==> config.mk <==
export PLATFORM = asap7
export DESIGN_NAME = sv_fetch_stream
export DESIGN_NICKNAME = d
export VERILOG_FILES = /design/src/rtl/sv_fetch_stream.sv
export SDC_FILE = /design/constraint.sdc
export NUM_CORES = 1
export LEC_CHECK = 0
export BUFFER_PORTS_ARGS = -buffer_cell BUFx4_ASAP7_75t_R
export CAP_MARGIN = 20
export CELL_PAD_IN_SITES_DETAIL_PLACEMENT = 0
export CELL_PAD_IN_SITES_GLOBAL_PLACEMENT = 1
export CORE_MARGIN = 1
export CORE_UTILIZATION = 46
export CORNER = TC
export DETAILED_ROUTE_END_ITERATION = 16
export GPL_ROUTABILITY_DRIVEN = 0
export PLACE_DENSITY = 0.78
export SYNTH_ARGS = -nofsm -noshare
export SYNTH_HDL_FRONTEND = slang
export SYNTH_SLANG_ARGS = --single-unit
export TNS_END_PERCENT = 100
==> constraint.sdc <==
# times in ps, capacitances in fF
create_clock -name clk -period 480 [get_ports clk]
set_input_delay 48 -clock clk [delete_from_list [all_inputs] [get_ports clk]]
set_output_delay 48 -clock clk [all_outputs]
set_load 0.5 [all_outputs]
==> src/rtl/sv_fetch_stream.sv <==
// sv_fetch_stream: support-vector fetch engine.
//
// On start, reads num_words consecutive words from an external block RAM,
// beginning at base_addr. The read data is presented to the SVM dot-product
// datapath as a valid/ready stream. A 2-entry buffer absorbs consumer
// backpressure across the 1-cycle RAM read latency.
//
// Optional feature: define SV_FETCH_LOOP_EN to add the loop_mode input. When
// loop_mode is latched high, the engine re-reads the window continuously
// until it is aborted.
//
// Stream handshake: a beat transfers on every rising edge where
// out_valid && out_ready. While out_valid is high and out_ready is low,
// out_data and out_last hold their values and out_valid stays high. out_valid
// never depends combinationally on out_ready.
module sv_fetch_stream #(
    parameter int XLEN_PIXEL = 8,
    parameter int LANES      = 4,
    parameter int ADDR_WIDTH = 10
) (
    input  logic                        clk,
    input  logic                        rst_n,
    input  logic                        start,
    input  logic                        abort,
    input  logic [ADDR_WIDTH-1:0]       base_addr,
    input  logic [ADDR_WIDTH:0]         num_words,
    input  logic                        stall_MEM,
`ifdef SV_FETCH_LOOP_EN
    input  logic                        loop_mode,
`endif
    output logic                        mem_re,
    output logic [ADDR_WIDTH-1:0]       mem_addr,
    input  logic [LANES*XLEN_PIXEL-1:0] mem_rdata,
    output logic                        out_valid,
    input  logic                        out_ready,
    output logic [LANES*XLEN_PIXEL-1:0] out_data,
    output logic                        out_last,
    output logic                        busy,
    output logic                        done,
    output logic [1:0]                  dbg_state
);

    localparam int DW = LANES * XLEN_PIXEL;
    localparam logic [ADDR_WIDTH:0] CNT_ONE = {{ADDR_WIDTH{1'b0}}, 1'b1};

    typedef enum logic [1:0] {
        S_IDLE  = 2'd0,
        S_FETCH = 2'd1,
        S_DRAIN = 2'd2
    } state_t;

    state_t state_q;
    state_t state_d;
    logic   done_q;
    logic   done_d;

    // Pass parameters captured when a pass is accepted
    logic [ADDR_WIDTH-1:0] base_q;
    logic [ADDR_WIDTH:0]   num_q;
    logic [ADDR_WIDTH:0]   issued_q;
    logic                  loop_q;
    logic                  loop_in;

    // Read that was issued last cycle and whose data is on mem_rdata now
    logic inflight_q;
    logic inflight_last_q;

    // Two-entry output buffer
    logic [DW-1:0] fifo_data [2];
    logic [1:0]    fifo_last;
    logic          wr_ptr_q;
    logic          rd_ptr_q;
    logic [1:0]    occ_q;

    logic active;
    logic accept_start;
    logic flush;
    logic push;
    logic pop;
    logic last_issue;
    logic issue_room;

`ifdef SV_FETCH_LOOP_EN
    assign loop_in = loop_mode;
`else
    assign loop_in = 1'b0;
`endif

    assign active       = (state_q != S_IDLE);
    assign accept_start = (state_q == S_IDLE) && start && !abort && (num_words != '0);
    assign flush        = active && abort;
    assign push         = inflight_q;
    assign pop          = out_valid && out_ready;
    assign last_issue   = (issued_q == (num_q - CNT_ONE));

    // Room check counts the buffered beats plus the read landing this cycle,
    // minus the beat leaving this cycle, so the buffer can never overflow.
    assign issue_room = ({1'b0, occ_q} + {2'b00, inflight_q}) < (3'd2 + {2'b00, pop});

    // Issue a read while fetching, not stalled, words remain and there is room
    assign mem_re   = (state_q == S_FETCH) && !abort && !stall_MEM &&
                      (issued_q < num_q) && issue_room;
    assign mem_addr = base_q + issued_q[ADDR_WIDTH-1:0];

    assign out_valid = (occ_q != 2'd0);
    assign out_data  = out_valid ? fifo_data[rd_ptr_q] : '0;
    assign out_last  = out_valid && fifo_last[rd_ptr_q];
    assign busy      = active;
    assign done      = done_q;
    assign dbg_state = state_q;

    // State and completion-pulse registers
    always_ff @(posedge clk or negedge rst_n) begin
        if (!rst_n) begin
            state_q <= S_IDLE;
            done_q  <= 1'b0;
        end else begin
            state_q <= state_d;
            done_q  <= done_d;
        end
    end

    // Next-state logic and completion pulse request
    always_comb begin
        state_d = state_q;
        done_d  = 1'b0;
        case (state_q)
            S_IDLE: begin
                // A zero-length pass completes immediately without any reads
                if (start && !abort) begin
                    if (num_words != '0) begin
                        state_d = S_FETCH;
                    end else begin
                        done_d = 1'b1;
                    end
                end
            end
            S_FETCH: begin
                if (abort) begin
                    state_d = S_IDLE;
                    done_d  = 1'b1;
                end else if (mem_re && last_issue && !loop_q) begin
                    state_d = S_DRAIN;
                end
            end
            S_DRAIN: begin
                // The last beat leaving means nothing is buffered or in flight
                if (abort) begin
                    state_d = S_IDLE;
                    done_d  = 1'b1;
                end else if (pop && out_last) begin
                    state_d = S_IDLE;
                    done_d  = 1'b1;
                end
            end
            default: begin
                state_d = S_IDLE;
            end
        endcase
    end

    // Pass parameters, issue counter and in-flight tracking
    always_ff @(posedge clk or negedge rst_n) begin
        if (!rst_n) begin
            base_q          <= '0;
            num_q           <= '0;
            issued_q        <= '0;
            loop_q          <= 1'b0;
            inflight_q      <= 1'b0;
            inflight_last_q <= 1'b0;
        end else begin
            // mem_re is already low on abort, so an abort also clears this
            inflight_q <= mem_re;
            if (mem_re) begin
                inflight_last_q <= last_issue;
            end
            if (accept_start) begin
                base_q   <= base_addr;
                num_q    <= num_words;
                issued_q <= '0;
                loop_q   <= loop_in;
            end else if (mem_re) begin
                // In loop mode the window restarts right after its last word
                if (loop_q && last_issue) begin
                    issued_q <= '0;
                end else begin
                    issued_q <= issued_q + CNT_ONE;
                end
            end
        end
    end

    // Output buffer: push landed read data, pop accepted beats, flush on abort
    always_ff @(posedge clk or negedge rst_n) begin
        if (!rst_n) begin
            fifo_data[0] <= '0;
            fifo_data[1] <= '0;
            fifo_last    <= '0;
            wr_ptr_q     <= 1'b0;
            rd_ptr_q     <= 1'b0;
            occ_q        <= 2'd0;
        end else if (flush) begin
            wr_ptr_q <= 1'b0;
            rd_ptr_q <= 1'b0;
            occ_q    <= 2'd0;
        end else begin
            if (push) begin
                fifo_data[wr_ptr_q] <= mem_rdata;
                fifo_last[wr_ptr_q] <= inflight_last_q;
                wr_ptr_q            <= ~wr_ptr_q;
            end
            if (pop) begin
                rd_ptr_q <= ~rd_ptr_q;
            end
            occ_q <= occ_q + {1'b0, push} - {1'b0, pop};
        end
    end

endmodule

==> run_results.csv, run 1 <==
group,metric,value,unit
outcome,status,"finished, violations left",
outcome,violations,"setup timing",
synth,synth-adder-area-share,0.0218,
drt,routedWlPerCell,1.90,um
synth,ys_ff_latch,107,
worst_hold_path,worstHoldStart,"mem_rdata[31]",
worst_hold_path,holdPathEnd,"fifo_data[63]$_DFFE_PN0P_",
worst_hold_path,hp-class,"in2reg",
clocking,tritoncts.num_buffers,9,
synth,synth-compound-area-share,0.182,
critical_path,r2r_start,"num_q[0]$_DFFE_PN0P_",
layout,syn2layout_area_growth,22.8,%
floorplanning,coreArea,186,um^2
drt,dr_wl_m3,894,um
critical_path,worstSetupPathType,"reg2out",
pwr,powerDensity,9970,nW/um^2
place,hpwl,1250,um
clocking,clockBufferDepth,2,
drt,drtAntennaViolNets,0,
clocking,htreeDepth,3,
place,place_ws,36.1,ps
global_routing,grt_use_total,0.0888,
pwr,power.leakage,79.6,nW
timing,post-route-worst-setup-slack,-18.2,ps
synth,yosysWarnings,1,
floorplanning,dieWidth,15.8,um
drt,wl_m2,700,um
synth,async_reset_ff_frac,1.00,
run,drv_cap,0,
critical_path,reg2reg_depth,7,
floorplanning,die_height,15.8,um
global_routing,grt_overflow_total,0,
worst_hold_path,hold_depth,2,
timing,tightest_slew,235,ps
synth,synth_seq_area_share,0.460,
pwr,finalPower,1.08,mW
timing,fin_setup_tns,-25.8,ps
floorplanning,pin_count,108,
drt,route.detailed.drc,0,
timing,layout_min_cycle_time,498,ps
clocking,clk_pin_slew_worst_paths,31,ps
clocking,cts.sinks,107,
layout,nFillCells,997,
clocking,clock_latency,66,ps
global_routing,grt_pass1_vias,5849,
timing,setup_viol,2,
critical_path,required,432,ps
layout,fin_nets,900,
clocking,clock-root-buffer,"BUFx4",
drt,first_pass_iters,3,
global_routing,grt_pass1_wl,2880,um
critical_path,end_kind,"primary output",
synth,synth-simple-area-share,0.202,
global_routing,grt_max_degree,90,
timing,rsz0062_at_grt,"yes",
place,io_buffers,107,
floorplanning,floorplan.initialDensity,0.474,
clocking,cts_tree,"done",
synth,postSynthAreaPerCell,0.143,um^2
synth,synth_cell_types,38,
timing,post-route-period-util,1.04,
layout,seq_area,40.6,um^2
critical_path,startpoint_type,"register",
critical_path,r2r-end,"dbg_state[1]$_DFFE_PN0P_",
timing,drv_slew,0,
layout,multi_input_area,41.2,um^2
critical_path,cp_max_fo,2,
layout,diodes,0,
drt,vias,6352,
synth,synthCells,618,
pwr,ir_drop,0.00296,V
synth,synth_ff_type,"DFFASRHQNx1",
layout,drive_gt1_frac,0.363,
critical_path,cp.arrival,450,ps
floorplanning,die-area,251,um^2
synth,synth_xor_xnor_area_share,0.0620,
timing,final_hold_viol_count,0,
drt,wl_m4,146,um
drt,drt_iter0_drc,128,
critical_path,rrSetupSlack,95,ps
timing,skew,4.52,ps
synth,syn-cell-area,88.1,um^2
timing,slew_headroom,0.265,
drt,finalWirelength,1800,um
drt,vias_per_cell,6.74,
drt,dr.max_layer_used,"M5",
floorplanning,row_count,50,
synth,synth_comb_area_leader,"simple AND/OR/NAND/NOR gates",
timing,fmax,2010,MHz
-- power by group --
group	internal (mW)	total [mW]	leakage, nW	switching, mW
combinational	0.290	0.487	60.0	0.197
sequential	0.371	0.441	17.3	0.0705
clock	0.0648	0.151	2.29	0.0865
-- cell usage after synthesis, types with 2 or more instances --
cell         number  area (um^2)
OR3x1            15         1.31
BUFx2            35         2.55
INVx1            68         2.97
XNOR2x2          22         3.53
OR2x2             4        0.350
AND3x1           18         1.57
NAND2x1          42         3.67
OA21x2            8        0.816
FAx1              3        0.612
AO22x1            2        0.262
AOI21x1           4        0.467
MAJx2            10         1.31
OR5x1             4        0.467
XOR2x2           11         1.76
AND2x2           44         3.85
BUFx3             3        0.262
NOR2x1           49         4.29
OA211x2          38         4.43
OR4x1             8        0.816
DFFASRHQNx1     107         40.6
AND4x1            3        0.306
AND3x2            3        0.306
AO21x1           94         8.22
OAI21x1           8        0.933
NAND3x1           2        0.321
-- flip-flops by register name (all words and copies together), names as in the netlist --
signal           cells
fifo_data           64
issued_q            11
num_q               11
base_q              10
dbg_state            2
fifo_last            2
occ_q                2
done                 1
inflight_last_q      1
inflight_q           1
rd_ptr_q             1
wr_ptr_q             1
-- layer usage --
metal,vias to the layer above,track usage
M7,-,0
M6,0,0
M5,0,0.0256
M4,68,0.0239
M3,324,0.181
M2,3595,0.204
M1,2365,-
-- area by class of cell --
class	count	area share
Clock buffer	14	0.0152
Clock inverter	2	0.00175
Inverter	69	0.0284
Multi-Input combinational cell	401	0.381
Sequential cell	107	0.375
Tap cell	100	0.0269
Tie cell	107	0.0432
Timing Repair Buffer	143	0.129
-- how the worst max path moves through the flow --
stage,startpoint,end,slack (ps),depth (start not counted)
6_report,base_q[0]$_DFFE_PN0P_,mem_addr[9],-18,12
5_1_grt,base_q[0]$_DFFE_PN0P_,mem_addr[9],-38,12
4_1_cts,base_q[0]$_DFFE_PN0P_,mem_addr[9],-30,12
3_5_place_dp,base_q[0]$_DFFE_PN0P_,mem_addr[9],36,12
3_3_place_gp,base_q[0]$_DFFE_PN0P_,mem_addr[9],39,12
2_1_floorplan,issued_q[1]$_DFFE_PN0P_,mem_addr[9],61,12
-- placed cells by master (no fill, tap or decap), drive strengths merged, types with 2 or more instances in the layout --
cell,count
TIEHI,107
OAI21,8
DFFASRHQN,107
XNOR2,23
NAND3,3
OA21,8
AND2,44
OR5,5
NAND2,42
AND4,4
BUF,157
OR3,15
NOR2,49
AO22,2
OA211,38
AO21,94
XOR2,11
AND3,21
OR2,4
FA,3
MAJ,10
AOI21,4
INV,71
OR4,8
-- repair_timing --
action,CTS,global route
hold buffers,0,20
gates resized for setup,3,3
hold endpoints to repair,0,20
setup buffers,3,2
pin swaps,3,2
endpoints found under the setup margin,2,4
-- logic make-up (layout without fill, tap and decap cells) --
group	count (synthesis)	in the layout
other	1	107
xor gates and xnor gates	34	34
and+or+nand+nor	195	195
buffers and inverters	109	228
adders and majority gates	13	13
AOI/OAI and AO/OA	159	159
DFF	107	107
-- worst max-delay path, stage by stage (launching register included) --
cell	delay (ps)
DFFASRHQNx1	69
NOR2x1	19
FAx1	20
INVx1	17
FAx1	26
MAJx2	36
MAJx2	31
MAJx2	29
MAJx2	31
MAJx2	30
MAJx2	28
XNOR2x2	30
BUFx6f	15
-- metrics by stage --
stage / hold WS (ps) / util / area [um^2] / std cells
CTS: 1.19 / 0.573 / 107 / 921
global placement: 64.5 / 0.562 / 104 / 902
detailed placement: 66.6 / 0.562 / 104 / 902
global route: 0.0432 / 0.582 / 108 / 943
finish: 4.80 / 0.582 / 108 / 943
floorplan: 26.8 / - / 92.8 / 724
Note: power is estimated with default switching activity, not from simulation.
==> run 2, diff against run 1 <==
- BUFFER_PORTS_ARGS: -buffer_cell BUFx4_ASAP7_75t_R -> -buffer_cell BUFx2_ASAP7_75t_R
==> run 2 against run 1 <==
Compared with the run above:
- sequential power barely moved
- core utilization fell by 0.61 points
- cell area fell by 1.1%
- clock power fell by 9.9%
- fmax barely moved
- first-iteration DRC count rose by 4.7%
- power fell by 4.2%
- combinational power fell by 5.7%
- largest power group unchanged
- register-to-register slack got worse by 7 ps
- sequential share of layout area rose by 0.40 points
- sequential cell count did not move
- the run still ends with setup timing unresolved
- critical path type unchanged
- via count rose by 0.94%
==> run_results.csv, run 2 (synthesis gave the netlist of run 1 again) <==
group,metric,value,unit
outcome,status,"finished, violations left",
outcome,violations,"setup timing",
floorplanning,coreArea,186,um^2
pwr,ir_drop,0.00326,V
timing,fmax,2010,MHz
layout,largest_reg_flops,64,
global_routing,grt_max_degree,67,
drt,drt_iter0_drc,134,
drt,vias,6412,
clocking,clock_latency,68,ps
place,io_buffers,107,
floorplanning,die_height,15.8,um
pwr,powerDensity,9650,nW/um^2
layout,top_regs,"fifo_data: 64 flops, issued_q: 11 flops, num_q: 11 flops",
timing,post-route-period-util,1.04,
layout,final_cell_mix,"BUFx2 (151), DFFASRHQNx1 (107), TIEHIx1 (107)",
clocking,clockBufferDepth,2,
layout,drive_gt1_frac,0.381,
floorplanning,die-area,251,um^2
drt,vias_per_cell,6.63,
timing,slew_headroom,0.287,
clocking,cts.sinks,107,
timing,tightest_slew,228,ps
clocking,clock-root-buffer,"BUFx4",
global_routing,grt_overflow_total,0,
floorplanning,dieWidth,15.8,um
clocking,htreeDepth,3,
layout,final_core_util,0.576,
timing,layout_min_cycle_time,498,ps
clocking,clk_pin_slew_worst_paths,35,ps
place,dp.cells,903,
drt,routedWlPerCell,1.87,um
floorplanning,pin_count,108,
timing,setup_viol,2,
place,hpwl,1270,um
worst_hold_path,hp-class,"in2async",
global_routing,grt_pass1_wl,2910,um
drt,first_pass_iters,4,
clocking,cts_tree,"done",
floorplanning,row_count,50,
critical_path,worstSetupPathType,"reg2out",
global_routing,grt_pass1_vias,5851,
timing,timing.hold.ws,2.16,ps
layout,diodes,0,
global_routing,grt_use_total,0.0897,
run,drv_cap,0,
drt,drtAntennaViolNets,0,
layout,fin_nets,924,
critical_path,end_kind,"primary output",
layout,syn2layout_area_growth,21.5,%
drt,route.detailed.drc,0,
pwr,power.leakage,74.5,nW
drt,finalWirelength,1810,um
timing,drv_slew,0,
layout,largest-register,"fifo_data",
layout,final_common_cell,"BUFx2",
timing,final_hold_viol_count,0,
floorplanning,floorplan.initialDensity,0.474,
critical_path,startpoint_type,"register",
timing,post-route-worst-setup-slack,-18.3,ps
critical_path,required,432,ps
clocking,tritoncts.num_buffers,9,
critical_path,cp.arrival,450,ps
critical_path,cp_max_fo,2,
layout,layout.cells.non_filler,967,
timing,rsz0062_at_grt,"yes",
timing,skew,5.84,ps
## run 2: changes by cell type in the layout (fill, tap and decap cells not counted), sizes merged
cell,before,now
BUF,157,176
INV,71,75
CKINVDC,0,1
## run 2: report_power, final
| group | switching (mW) | total [mW] | internal [mW] |
|---|---|---|---|
| Clock | 0.0937 | 0.136 | 0.0421 |
| Sequential | 0.0688 | 0.439 | 0.370 |
| Combinational | 0.201 | 0.459 | 0.258 |
| Total | 0.363 | 1.03 | 0.671 |
## run 2: worst paths after layout
| path | to | slack [ps] | start | depth (start not counted) |
|---|---|---|---|---|
| max reg2reg | dbg_state[1]$_DFFE_PN0P_ | 88 | num_q[0]$_DFFE_PN0P_ | 7 |
| min in group clk | base_q[3]$_DFFE_PN0P_ | 7 | base_addr[3] | 3 |
| min | fifo_data[19]$_DFFE_PN0P_ | 2 | rst_n | 2 |
| max | mem_addr[9] | -18 | issued_q[1]$_DFFE_PN0P_ | 12 |
| max in group asynchronous | num_q[3]$_DFFE_PN0P_ | 370 | rst_n | 3 |
| min reg2reg | inflight_last_q$_DFFE_PN0P_ | 63 | inflight_last_q$_DFFE_PN0P_ | 1 |
## run 2: per-layer routing
layer	track usage	wire length, um	up-vias
M7	0	0	-
M6	0	0	0
M5	0.0212	52	2
M4	0.0267	163	67
M3	0.179	887	367
M2	0.212	704	3564
M1	-	-	2412
## run 2: final cells by class
type,instances,area (um^2)
Sequential cell,107,40.6
Clock buffer,9,0.919
Tap cell,100,2.92
Fill cell,1011,78.8
Timing Repair Buffer,167,12.9
Multi-Input combinational cell,401,41.2
Inverter,69,3.08
Tie cell,107,4.68
Clock inverter,7,0.846
## run 2: worst max-delay path: stages (launching register included)
cell and delay (ps):
DFFASRHQNx1 70, INVx2 18, FAx1 21, INVx1 17, FAx1 26, MAJx2 36
MAJx2 31, MAJx2 30, MAJx2 31, MAJx2 30, MAJx2 28, XNOR2x2 28
BUFx3 15
## run 2: stage by stage
step	cell area (um^2)	worst slack, ps	setup TNS, ps	power, mW
final	107	-18.3	-30.2	1.03
after global routing	107	-38.1	-73.8	1.08
after CTS	107	-26.2	-49.0	1.04
after detailed placement	102	41.5	0	0.898
after global placement	101	44.4	0	0.890
after floorplan	92.8	61.1	0	0.792
## run 2: what timing repair did
action                     CTS  global route
pin swaps                    2             1
resized for setup            3             0
cloned                       0             0
hold buffers                46             1
hold endpoints to repair    82             1
setup buffers                1             0
setup endpoints to repair    2             2
